**config.mk**
```make
export PLATFORM = asap7
export DESIGN_NAME = ncl_wavefront_sequencer
export DESIGN_NICKNAME = d
export VERILOG_FILES = /design/src/rtl/ncl_wavefront_sequencer.sv
export SDC_FILE = /design/constraint.sdc
export NUM_CORES = 1
export LEC_CHECK = 0
export ABC_AREA = 1
export BUFFER_PORTS_ARGS = -buffer_cell BUFx2_ASAP7_75t_R
export CAP_MARGIN = 15
export CORE_ASPECT_RATIO = 0.7
export CORE_MARGIN = 1
export CORE_UTILIZATION = 30
export CORNER = TC
export DETAILED_ROUTE_END_ITERATION = 12
export SETUP_SLACK_MARGIN = 50.0
export SLEW_MARGIN = 0
export SYNTH_ARGS = -nofsm -noshare
export SYNTH_HDL_FRONTEND = slang
export SYNTH_SLANG_ARGS = --single-unit
```
**constraint.sdc**
```tcl
# times in ps, capacitances in fF
create_clock -name clk -period 490 [get_ports clk]
set_clock_uncertainty 20 [all_clocks]
set_input_delay 49 -clock clk [delete_from_list [all_inputs] [get_ports clk]]
set_output_delay 49 -clock clk [all_outputs]
set_load 5 [all_outputs]
```
**src/rtl/ncl_wavefront_sequencer.sv**
```systemverilog
// ncl_wavefront_sequencer
// Clocked controller for a 1-of-4 NCL pipeline. Two requesters share the
// pipeline input under round-robin arbitration. DATA/NULL wavefronts are
// sequenced from the first-stage completion, results are drained from the
// last stage, and each result is tagged with the id of its requester.
// Optional protocol checking (illegal rails, tag underflow, stall watchdog)
// is built when the macro NCL_SEQ_ERRCHK_EN is defined; otherwise err is 0.
module ncl_wavefront_sequencer #(
    parameter int SYNC_STAGES  = 2,
    parameter int MAX_INFLIGHT = 4
) (
    input  logic       clk,
    input  logic       init,
    input  logic       req0_valid,
    input  logic [1:0] req0_sym,
    output logic       req0_ready,
    input  logic       req1_valid,
    input  logic [1:0] req1_sym,
    output logic       req1_ready,
    output logic [3:0] pipe_in,
    input  logic       pipe_in_comp,
    input  logic [3:0] pipe_out,
    output logic       pipe_out_comp,
    output logic       rsp_valid,
    output logic       rsp_id,
    output logic [1:0] rsp_sym,
    input  logic       rsp_ready,
    output logic [4:0] inflight,
    output logic       err
);

    localparam int         PTR_W    = $clog2(MAX_INFLIGHT);
    localparam logic [4:0] FULL_CNT = 5'(MAX_INFLIGHT);

    typedef enum logic [1:0] {
        IN_IDLE = 2'd0,
        IN_DATA = 2'd1,
        IN_NULL = 2'd2
    } in_state_t;

    typedef enum logic {
        OUT_WAIT_DATA = 1'b0,
        OUT_WAIT_NULL = 1'b1
    } out_state_t;

    // Index of the lowest asserted rail; used for both legal and illegal codes.
    function automatic logic [1:0] f_low_rail(input logic [3:0] rails);
        logic [1:0] idx;
        idx = 2'd0;
        for (int i = 3; i >= 0; i--) begin
            if (rails[i]) idx = 2'(i);
        end
        return idx;
    endfunction

    // Synchronizer flops
    logic [SYNC_STAGES-1:0]      r_cin_sync;
    logic [SYNC_STAGES-1:0][3:0] r_rout_sync;
    logic                        w_cin;
    logic [3:0]                  w_rout;

    // Input side
    in_state_t  r_in_state;
    in_state_t  w_in_next;
    logic [3:0] r_pipe_in;
    logic       r_rr_next;
    logic       w_grant;
    logic       w_grant_id;
    logic [1:0] w_grant_sym;

    // Tag FIFO
    logic             r_tag_mem [MAX_INFLIGHT];
    logic [PTR_W-1:0] r_wr_ptr;
    logic [PTR_W-1:0] r_rd_ptr;
    logic [4:0]       r_count;
    logic             w_fifo_full;
    logic             w_fifo_empty;
    logic             w_push;
    logic             w_pop;

    // Output side
    out_state_t r_out_state;
    out_state_t w_out_next;
    logic       w_capture;
    logic       r_rsp_valid;
    logic       r_rsp_id;
    logic [1:0] r_rsp_sym;

    assign w_cin        = r_cin_sync[SYNC_STAGES-1];
    assign w_rout       = r_rout_sync[SYNC_STAGES-1];
    assign w_fifo_full  = (r_count == FULL_CNT);
    assign w_fifo_empty = (r_count == 5'd0);

    // Bring the asynchronous completion and output rails into the clock domain.
    always_ff @(posedge clk or posedge init) begin
        if (init) begin
            r_cin_sync  <= '0;
            r_rout_sync <= '0;
        end else begin
            r_cin_sync  <= {r_cin_sync[SYNC_STAGES-2:0], pipe_in_comp};
            r_rout_sync <= {r_rout_sync[SYNC_STAGES-2:0], pipe_out};
        end
    end

    // Arbitration: a grant needs an idle injector, a NULL-holding first stage
    // and room for the tag; contention goes to the requester not served last.
    always_comb begin
        w_grant     = 1'b0;
        w_grant_id  = 1'b0;
        w_grant_sym = req0_sym;
        if ((r_in_state == IN_IDLE) && !w_cin && !w_fifo_full &&
            (req0_valid || req1_valid)) begin
            w_grant = 1'b1;
            if (req0_valid && req1_valid) begin
                w_grant_id = r_rr_next;
            end else begin
                w_grant_id = req1_valid;
            end
            w_grant_sym = w_grant_id ? req1_sym : req0_sym;
        end
    end

    // Injector state register.
    always_ff @(posedge clk or posedge init) begin
        if (init) r_in_state <= IN_IDLE;
        else      r_in_state <= w_in_next;
    end

    // Injector next state: DATA held until the first stage completes, then
    // NULL held until the first stage clears.
    always_comb begin
        w_in_next = r_in_state;
        case (r_in_state)
            IN_IDLE: if (w_grant) w_in_next = IN_DATA;
            IN_DATA: if (w_cin)   w_in_next = IN_NULL;
            IN_NULL: if (!w_cin)  w_in_next = IN_IDLE;
            default:              w_in_next = IN_IDLE;
        endcase
    end

    // Injector outputs: ready pulses only in the grant cycle and never while init is held.
    always_comb begin
        req0_ready = w_grant && !w_grant_id && !init;
        req1_ready = w_grant &&  w_grant_id && !init;
    end

    // Registered input rails and round-robin pointer.
    always_ff @(posedge clk or posedge init) begin
        if (init) begin
            r_pipe_in <= 4'b0000;
            r_rr_next <= 1'b0;
        end else begin
            if (w_grant) begin
                r_pipe_in <= 4'b0001 << w_grant_sym;
                r_rr_next <= ~w_grant_id;
            end else if ((r_in_state == IN_DATA) && w_cin) begin
                r_pipe_in <= 4'b0000;
            end
        end
    end

    assign w_push = w_grant;
    assign w_pop  = w_capture && !w_fifo_empty;

    // Tag storage is plain data and needs no reset; the pointers define validity.
    always_ff @(posedge clk) begin
        if (w_push) r_tag_mem[r_wr_ptr] <= w_grant_id;
    end

    // Tag FIFO pointers and occupancy; push and pop together leave the count alone.
    always_ff @(posedge clk or posedge init) begin
        if (init) begin
            r_wr_ptr <= '0;
            r_rd_ptr <= '0;
            r_count  <= 5'd0;
        end else begin
            if (w_push) r_wr_ptr <= r_wr_ptr + 1'b1;
            if (w_pop)  r_rd_ptr <= r_rd_ptr + 1'b1;
            case ({w_push, w_pop})
                2'b10:   r_count <= r_count + 5'd1;
                2'b01:   r_count <= r_count - 5'd1;
                default: r_count <= r_count;
            endcase
        end
    end

    // A result is taken only when the response slot is free or being emptied.
    assign w_capture = (r_out_state == OUT_WAIT_DATA) && (w_rout != 4'b0000) &&
                       (!r_rsp_valid || rsp_ready);

    // Drain state register.
    always_ff @(posedge clk or posedge init) begin
        if (init) r_out_state <= OUT_WAIT_DATA;
        else      r_out_state <= w_out_next;
    end

    // Drain next state: acknowledge DATA once captured, release on NULL.
    always_comb begin
        w_out_next = r_out_state;
        case (r_out_state)
            OUT_WAIT_DATA: if (w_capture)            w_out_next = OUT_WAIT_NULL;
            OUT_WAIT_NULL: if (w_rout == 4'b0000)    w_out_next = OUT_WAIT_DATA;
            default:                                 w_out_next = OUT_WAIT_DATA;
        endcase
    end

    // Drain output: completion is high exactly while waiting for NULL.
    always_comb begin
        pipe_out_comp = (r_out_state == OUT_WAIT_NULL);
    end

    // Response slot: loaded on capture, cleared on handshake, otherwise held stable.
    always_ff @(posedge clk or posedge init) begin
        if (init) begin
            r_rsp_valid <= 1'b0;
            r_rsp_id    <= 1'b0;
            r_rsp_sym   <= 2'd0;
        end else if (w_capture) begin
            r_rsp_valid <= 1'b1;
            r_rsp_id    <= w_fifo_empty ? 1'b0 : r_tag_mem[r_rd_ptr];
            r_rsp_sym   <= f_low_rail(w_rout);
        end else if (r_rsp_valid && rsp_ready) begin
            r_rsp_valid <= 1'b0;
        end
    end

`ifdef NCL_SEQ_ERRCHK_EN
    // More than one rail high is not a legal 1-of-4 code.
    function automatic logic f_multi_hot(input logic [3:0] rails);
        return (rails & (rails - 4'd1)) != 4'd0;
    endfunction

    logic [10:0] r_wd_cnt;
    logic        r_err;
    logic        w_stall;

    assign w_stall = (r_wd_cnt == 11'd1024);

    // Watchdog: cycles spent in the current DATA or NULL phase, saturating.
    always_ff @(posedge clk or posedge init) begin
        if (init) begin
            r_wd_cnt <= 11'd0;
        end else if ((r_in_state == IN_IDLE) || (w_in_next != r_in_state)) begin
            r_wd_cnt <= 11'd0;
        end else if (r_wd_cnt != 11'd1025) begin
            r_wd_cnt <= r_wd_cnt + 11'd1;
        end
    end

    // Sticky error: illegal rails, result with no tag, or a stuck wavefront.
    always_ff @(posedge clk or posedge init) begin
        if (init) begin
            r_err <= 1'b0;
        end else if ((w_capture && (f_multi_hot(w_rout) || w_fifo_empty)) || w_stall) begin
            r_err <= 1'b1;
        end
    end

    assign err = r_err;
`else
    assign err = 1'b0;
`endif

    assign pipe_in   = r_pipe_in;
    assign rsp_valid = r_rsp_valid;
    assign rsp_id    = r_rsp_id;
    assign rsp_sym   = r_rsp_sym;
    assign inflight  = r_count;

endmodule

```
==> metrics.yaml, run 1 <==
wl_m3_um: 157
cts_setup_buffers: 0
synth-main-ff-cell: "DFFASRHQNx1"
tns_ps: 0
cts_resized: 0
io_pins: 31
synthXorXnorAreaFrac_pct: 5.81
start_kind: "flip-flop"
report.final.setup_viol: 0
fmax_mhz: 2420
vias: 1558
grt_max_degree: 33
maxCapViolCount: 0
critPathArrivalTime_ps: 343
p_per_area_mw_per_mm2: 11100
layout.cells.non_filler: 306
grt_pass1_wl_um: 660
timing_hold_violations_final: 0
place_ws_ps: 123
final_max_slew_viol_count: 0
async_flop_share_pct: 88.6
grt_pass1_vias: 1513
seq_area_frac_synth_pct: 50.9
rows: 28
overflow: 0
worst_slack_ps: 77.6
io_buffers: 29
timing.slew.headroom_pct: 69.3
netlist_area_um2: 25.4
fin_util_pct: 38.3
min_path_type: "input pin to flip-flop"
via_per_inst: 5.09
synth-compound-area-share_pct: 15.8
cts_made_buffers: 5
drtPass1Iterations: 2
worstSkewPairLatency_ps: 55
final_common_cell: "BUFx2"
ff_latch_area_um2: 12.9
hpwl_um: 294
drt_iter0_drc: 46
status: "finished clean"
p_leak_nw: 20.1
critPathKind: "flip-flop to primary output"
die_y_um: 9.69
hold_buffers: 10
worstSetupEndpointType: "primary output"
syn_inst: 175
cts_sinks: 35
synthAdderAreaFrac_pct: 0.805
n_antenna_cell: 0
ir_drop_uv: 3860
wl_m2_um: 178
synth_warnings: 1
ys_ff_latch: 35
path_max_fanout: 14
yosys.area_share.simple_pct: 17.6
dr_wl_m4_um: 41
syn_to_final_growth_pct: 25.2
die-area_um2: 126
worst_slew_pin_slew_ps: 98.4
syn_area_per_cell_um2: 0.145
place_inst: 288
gp_congestion: 0.520
hold_ws_ps: 0.956
multiInputGateArea_um2: 10.1
drive_above_1_share_pct: 30.0
fin_crit_ps: 412
drcViolationCount: 0
cts_tree: "done"
fin_nets: 264
ant_nets: 0
mostFrequentLayoutCells: "BUFx2, INVx1, DFFASRHQNx1, TIEHIx1, NOR2x1"
avgRoutedWirePerCell_um: 1.27
core_area_um2: 82.9
routed_wl_um: 388
fin_crit_sh_pct: 84.2
rsz0062_at_grt: "no"
nFillCells: 403
clockRootBuffer: "BUFx4"
cts_htree_levels: 2
initial_core_util_pct: 30.6
synth_cell_type_count: 32
die_x_um: 13.0
required_ps: 421
cts_buffer_depth: 2
cts.reportedPaths.clkPinSlew_ps: 22
track_usage_pct: 4.04
synth_comb_area_leader: "simple AND/OR/NAND/NOR gates"
==> metrics by stage <==
step           instance area, µm²  power (W)
6_report                     31.8   0.000353
4_1_cts                      31.8   0.000356
2_1_floorplan                26.7   0.000275
3_5_place_dp                 30.2   0.000299
5_1_grt                      31.8   0.000367
3_3_place_gp                 30.2   0.000299
==> kinds of logic (layout without fill, tap and decap cells) <==
| kind of cell | count (synthesis) | after routing |
|---|---|---|
| buffers and inverters | 45 | 90 |
| XOR/XNOR | 9 | 9 |
| other | 2 | 32 |
| AO/OA/AOI/OAI | 37 | 37 |
| adder cells (fa/ha/maj) | 1 | 1 |
| AND/OR/NAND/NOR | 46 | 46 |
| flip-flops | 35 | 35 |
==> cells in the mapped netlist (2+ instances only) <==
cell | count | area [µm²]
AO32x1 | 4 | 0.467
AND2x2 | 6 | 0.525
AO21x1 | 13 | 1.14
AND2x4 | 2 | 0.292
NOR2x1 | 16 | 1.40
XOR2x1 | 2 | 0.350
XOR2x2 | 7 | 1.12
INVx1 | 39 | 1.71
OR3x1 | 2 | 0.175
DFFHQNx1 | 4 | 1.17
NOR2x2 | 2 | 0.292
AOI21x1 | 4 | 0.467
AND3x1 | 5 | 0.437
OAI21x1 | 9 | 1.05
DFFASRHQNx1 | 31 | 11.8
NAND2x1 | 9 | 0.787
INVx2 | 2 | 0.117
BUFx2 | 2 | 0.146
OA21x2 | 3 | 0.306
==> worst max-delay path, cell delays in order, from the launching register on <==
cell and delay [ps]:
DFFASRHQNx1 87, NAND3x1 26, NOR2x1 15, NOR2x1 37, BUFx3 44, NAND2x1 30, NOR2x1 15, BUFx2 30
==> path summary, 6_finish.rpt <==
path / start / to / slack, ps / cells past startpoint
hold / removal: rsp_ready / pipe_out_comp / 1 / 3
min in group asynchronous: init / pipe_in[3] / 7 / 3
setup reg to reg: inflight[1] / inflight[3] / 123 / 11
setup / recovery: inflight[1] / req1_ready / 78 / 7
hold reg to reg: r_rout_sync[0] / w_rout[0] / 24 / 1
max in group asynchronous: init / rsp_sym[0] / 413 / 3
==> report_power, final <==
part | total, W | switching (W) | internal, W
Combinational | 0.000160 | 0.0000897 | 0.0000705
Sequential | 0.000137 | 0.0000231 | 0.000114
Clock | 0.0000557 | 0.0000279 | 0.0000279
==> per-layer routing <==
layer	share of wire (%)	vias to the layer above	global-route usage, %
M1	-	646	-
M2	46	828	9.82
M3	40	69	6.56
M4	11	15	2.66
M5	2.6	0	1.10
M6	0	0	0
M7	0	-	0
==> layout make-up <==
type / instances / area share [%]
well taps: 56 / 5.14
multi-input cells: 93 / 32.0
repair buffers: 41 / 9.50
clock buffers: 8 / 2.57
tie cells: 32 / 4.41
flip-flops and latches: 35 / 40.7
inverters: 41 / 5.74
==> registers in the layout, summed over array words and instances, names as in the netlist, 4 cells and up <==
| signal | count |
|---|---|
| inflight | 5 |
| pipe_in | 4 |
| r_rout_sync | 4 |
| r_tag_mem | 4 |
| w_rout | 4 |
(Power assumes the default switching activity.)
==> run 2: changes to the inputs <==
- ABC_AREA: 1 -> 0
- clock period: 490 -> 370 ps (I/O delays scaled with it)
==> run 2 against run 1 <==
Against the previous run: area after synthesis decreased by 5.3%; non-clock buffer count increased by 33; die area decreased by 4.4%; sequential cell count unchanged; first-iteration DRC count decreased by 33%; synthesized cell count decreased by 10%; sequential power increased by 29%; critical path depth increased by 3; global-route usage increased by 0.63 points; via count increased by 11%; worst hold slack improved by 3.6 ps; critical endpoint is now inflight[3]; largest power group unchanged; highest routed layer unchanged.
==> metrics.yaml, run 2 <==
track_usage_pct: 4.67
netlist.area_leader.share_pct: 48.9
status: "finished clean"
gp_congestion: 0.499
cp_num_buf_inv: 2
cts_buffer_depth: 2
report.final.setup_viol: 0
cp_slowest_stage_delay_ps: 75
timing_hold_violations_final: 0
vias: 1730
worstSkewPairLatency_ps: 54
final_max_slew_viol_count: 0
cts_sinks: 35
critPathKind: "flip-flop to flip-flop"
r2r_setup_slack_ps: 28
worst_slew_pin_slew_ps: 91.7
syn_to_final_growth_pct: 41.0
place_inst: 276
rows: 27
fin_crit_ps: 342
die-area_um2: 120
core_area_um2: 77.6
final_common_cell: "BUFx2"
grt_pass1_wl_um: 726
drive_above_1_share_pct: 39.6
timing.rr.start: "inflight[2]"
clockRootBuffer: "BUFx4"
synth-main-ff-cell: "DFFASRHQNx1"
synth_cell_type_count: 33
cts_htree_levels: 2
avgRoutedWirePerCell_um: 1.38
synth.most_common_cell: "DFFASRHQNx1"
ir_drop_uv: 5790
overflow: 0
start_kind: "flip-flop"
required_ps: 389
initial_core_util_pct: 31.0
rr_worst_depth: 10
cts_made_buffers: 5
async_flop_share_pct: 88.6
largest_reg_flops: 5
layout.cells.non_filler: 319
die_y_um: 9.49
cts_tree: "done"
hp-start: "rsp_ready"
cpLargestDelayFamily: "simple AND/OR/NAND/NOR gates"
syn_inst: 157
drcViolationCount: 0
synthTopCellsByArea: "DFFASRHQNx1, INVx1, DFFHQNx1, AO21x1, AOI21x1"
synthTopCellsByCount: "DFFASRHQNx1, INVx1, AO21x1, AND3x1, NOR2x1"
place_ws_ps: 13.9
p_leak_nw: 24.2
min_path_type: "input pin to flip-flop"
synth_warnings: 1
netlist_area_um2: 24.0
die_x_um: 12.7
whs_endpoint: "pipe_out_comp"
synth.largest_area_cell: "DFFASRHQNx1"
path_max_fanout: 4
maxCapViolCount: 0
timing.slew.headroom_pct: 71.3
fin_nets: 279
io_pins: 31
cts.reportedPaths.clkPinSlew_ps: 21
cpMaxStageDelayCell: "DFFASRHQNx1"
syn_area_per_cell_um2: 0.153
fmax_mhz: 2920
seq_area_frac_synth_pct: 53.8
critPathArrivalTime_ps: 362
rsz0062_at_grt: "yes"
hold_path_depth: 4
via_per_inst: 5.42
drt_iter0_drc: 31
mostFrequentLayoutCells: "BUFx2, DFFASRHQNx1, TIEHIx1, INVx1, BUFx3"
drtPass1Iterations: 3
ys_ff_latch: 35
grt_pass1_vias: 1691
n_antenna_cell: 0
timing.rr.end: "inflight[3]"
worstSetupEndpointType: "flip-flop"
p_per_area_mw_per_mm2: 13800
worst_slack_ps: 27.6
fin_crit_sh_pct: 92.5
fin_util_pct: 43.7
routed_wl_um: 439
grt_max_degree: 24
cp_cell_sequence: "AND5x1 > OR3x1 > OR2x6 > MAJx2 > INVx2 > FAx1 > INVx1 > AND3x1 > AO21x1 > XNOR2x1"
ant_nets: 0
io_buffers: 29
hpwl_um: 301
-- run 2: changes by cell type after synthesis, moves of 4 or more --
cell,previous run,this run
AND3x1,5,11
AOI21x1,4,9
INVx1,39,30
NAND2x1,9,5
NOR2x1,16,11
OAI21x1,9,1
XNOR2x2,0,5
XOR2x2,7,1
-- run 2: cell type report --
class / count / area, µm²
Clock buffer: 8 / 0.933
Fill cell: 404 / 43.7
Inverter: 31 / 1.44
Multi-Input combinational cell: 85 / 9.42
Sequential cell: 35 / 12.9
Tap cell: 54 / 1.57
Tie cell: 32 / 1.40
Timing Repair Buffer: 74 / 6.18
-- run 2: what timing repair did --
action                     4_1_cts  5_1_grt
pin swaps                        2        5
cloned                           0        1
hold endpoints to repair        18        0
hold buffers                    20        0
resized for setup                5       10
setup endpoints to repair        3       11
setup buffers                    8        6
-- run 2: worst max path at each step --
| stage | start | to | cells after the start |
|---|---|---|---|
| after floorplan | inflight[3] | inflight[3] | 10 |
| after global placement | inflight[2] | inflight[3] | 10 |
| after detailed placement | inflight[2] | inflight[3] | 10 |
| after CTS | inflight[1] | inflight[3] | 10 |
| after global routing | inflight[3] | inflight[3] | 10 |
| final | inflight[2] | inflight[3] | 10 |
-- run 2: report_power, final --
group	leakage (nW)	internal, W	switching, W
registers	6.35	0.000147	0.0000297
logic	16.7	0.000107	0.000103
clock network	1.14	0.0000450	0.0000366
-- run 2: kinds of logic after synthesis --
kind of cell	after synthesis	synth area share, %
other cells	2	0.364
simple gates	41	16.0
fa+ha+maj	2	1.40
compound gates	33	14.9
xor+xnor	9	6.19
flops	35	53.8
buf+inv	35	7.35
-- run 2: metrics by stage --
step / setup TNS (ps) / total power [W] / hold slack, ps / instance area, µm²
floorplan: -27.6 / 0.000321 / 6.62 / 25.4
global placement: 0 / 0.000362 / 22.6 / 29.6
detailed placement: 0 / 0.000363 / 22.5 / 29.6
CTS: 0 / 0.000457 / 3.94 / 32.7
global route: 0 / 0.000485 / 5.43 / 33.9
finish: 0 / 0.000469 / 4.52 / 33.9
-- run 2: worst reg2reg max path: stages, from the launching register on --
cell and delay [ps]:
DFFASRHQNx1 75, AND5x1 31, OR3x1 35, OR2x6 30
MAJx2 29, INVx2 9, FAx1 20, INVx1 14
AND3x1 24, AO21x1 20, XNOR2x1 22
-- run 2: metal layers --
layer  routed length (µm)  global-route usage, %  vias up
M1                      -                      -      679
M2                    185                   10.6      951
M3                    197                   8.50       84
M4                     44                   2.45       16
M5                     11                   1.35        0
M6                      0                      0        0
M7                      0                      0        -
==> run 3: changes to the inputs <==
- ABC_AREA: 0 -> 1
==> run 3 against run 2 <==
Against the previous run: clock power is 0.5% lower; worst setup slack better by 11 ps; critical path depth is 2 higher; core utilization is 2.4 points lower; global-route usage is 0.057 points lower; largest power group unchanged; cell area is 1.0% higher; maximum frequency is 3.4% higher.
==> metrics.yaml, run 3 (synthesized netlist as in run 1, its figures left out) <==
status: "finished clean"
post-route-cell-area_um2: 34.2
die_y_um: 9.69
grt_pass1_wl_um: 748
worstSkewPairLatency_ps: 55
die-area_um2: 126
place_ws_ps: 15.8
cpMaxStageDelayCell: "DFFASRHQNx1"
final_common_cell: "BUFx2"
power_w: 0.000505
fin_nets: 287
routed_wl_um: 434
die_x_um: 13.0
path_max_fanout: 4
maxCapViolCount: 0
critPathKind: "flip-flop to flip-flop"
dpl_cell_area_um2: 30.5
timing_hold_violations_final: 0
drive_above_1_share_pct: 37.4
vias: 1719
hpwl_um: 308
drt_iter0_drc: 38
final_max_slew_viol_count: 0
fmax_mhz: 3020
track_usage_pct: 4.61
layout.cells.non_filler: 329
cts_made_buffers: 5
ir_drop_uv: 4000
p_per_area_mw_per_mm2: 14800
tns_ps: 0
rows: 28
place_inst: 291
cts_htree_levels: 2
fin_crit_ps: 331
grt_pass1_vias: 1678
cp_slowest_stage_delay_ps: 63
critPathArrivalTime_ps: 349
cts_buffer_depth: 2
gp_congestion: 0.538
worstSetupEndpointType: "flip-flop"
cpLargestDelayFamily: "simple AND/OR/NAND/NOR gates"
worst_slack_ps: 38.7
cts.reportedPaths.clkPinSlew_ps: 21
timing.slew.headroom_pct: 68.9
report.final.setup_viol: 0
via_per_inst: 5.22
grt_max_degree: 32
fin_crit_sh_pct: 89.5
avgRoutedWirePerCell_um: 1.32
cp_cell_sequence: "BUFx3 > INVx3 > NOR2x1 > NAND2x1 > NAND2x2 > OAI21x1 > AOI21x1 > INVx1 > FAx1 > XOR2x2 > AND3x1 > AO221x2"
ant_nets: 0
core_area_um2: 82.9
start_kind: "flip-flop"
initial_core_util_pct: 30.6
r2r_setup_slack_ps: 39
drcViolationCount: 0
rsz0062_at_grt: "yes"
clockRootBuffer: "BUFx4"
io_pins: 31
mostFrequentLayoutCells: "BUFx2, INVx1, DFFASRHQNx1, TIEHIx1, BUFx3"
io_buffers: 29
cts_sinks: 35
overflow: 0
min_path_type: "input pin to async pin"
syn_to_final_growth_pct: 35.0
n_antenna_cell: 0
cp_num_buf_inv: 3
cts_tree: "done"
required_ps: 388
drtPass1Iterations: 3
p_leak_nw: 24.1
worst_slew_pin_slew_ps: 99.5
largest_reg_flops: 5
[run 3: metrics by stage]
step / utilization [%] / hold slack, ps
floorplan: - / 6.62
global placement: 36.8 / 22.4
detailed placement: 36.8 / 22.6
CTS: 40.7 / 0.946
global route: 41.3 / 2.00
finish: 41.3 / 0.152
[run 3: area by class of cell]
type,count,area [µm²]
Inverter,41,1.87
Fill cell,436,48.7
Tap cell,56,1.63
Sequential cell,35,12.9
Timing Repair Buffer,64,5.15
Tie cell,32,1.40
Clock buffer,8,0.933
Multi-Input combinational cell,93,10.3
[run 3: routing by layer]
metal  vias up  routed length, µm  share of wire [%]  global-route usage [%]
M2         929                182                 42                    10.6
M5           0                 14                3.2                    1.62
M3          80                194                 45                    8.14
M6           0                  0                  0                       0
M4          18                 42                9.7                    2.46
M7           -                  0                  0                       0
M1         692                  -                  -                       -
[run 3: worst register-to-register path, delay by kind of cell (launching register included)]
| family | cells | stage delay [ps] |
|---|---|---|
| DFF | 1 | 63 |
| and+or+nand+nor | 4 | 71 |
| buffers and inverters | 3 | 53 |
| adders and majority gates | 1 | 20 |
| xor gates and xnor gates | 1 | 39 |
| AOI/OAI and AO/OA | 3 | 50 |
[run 3: what timing repair did]
action	CTS	global route
pin swaps	7	5
endpoints found under the hold margin	7	0
resized for setup	7	5
setup endpoints to repair	9	9
setup buffers	10	4
hold buffers	16	0
[run 3: worst paths after layout]
path / start / end / cells past startpoint
max: inflight[0] / inflight[3] / 12
min: init / r_cin_sync[1] / 3
max reg2reg: inflight[0] / inflight[3] / 12
min reg2reg: r_rout_sync[0] / w_rout[0] / 1
max in group asynchronous: init / rsp_valid / 3
min in group clk: req0_sym[1] / pipe_in[2] / 4
[run 3: power breakdown]
group	internal, W	leakage [nW]	switching (W)	total (W)
clock	0.0000450	1.14	0.0000362	0.0000812
sequential	0.000151	6.25	0.0000289	0.000180
combinational	0.000115	16.7	0.000129	0.000244
total	0.000311	24.1	0.000194	0.000505
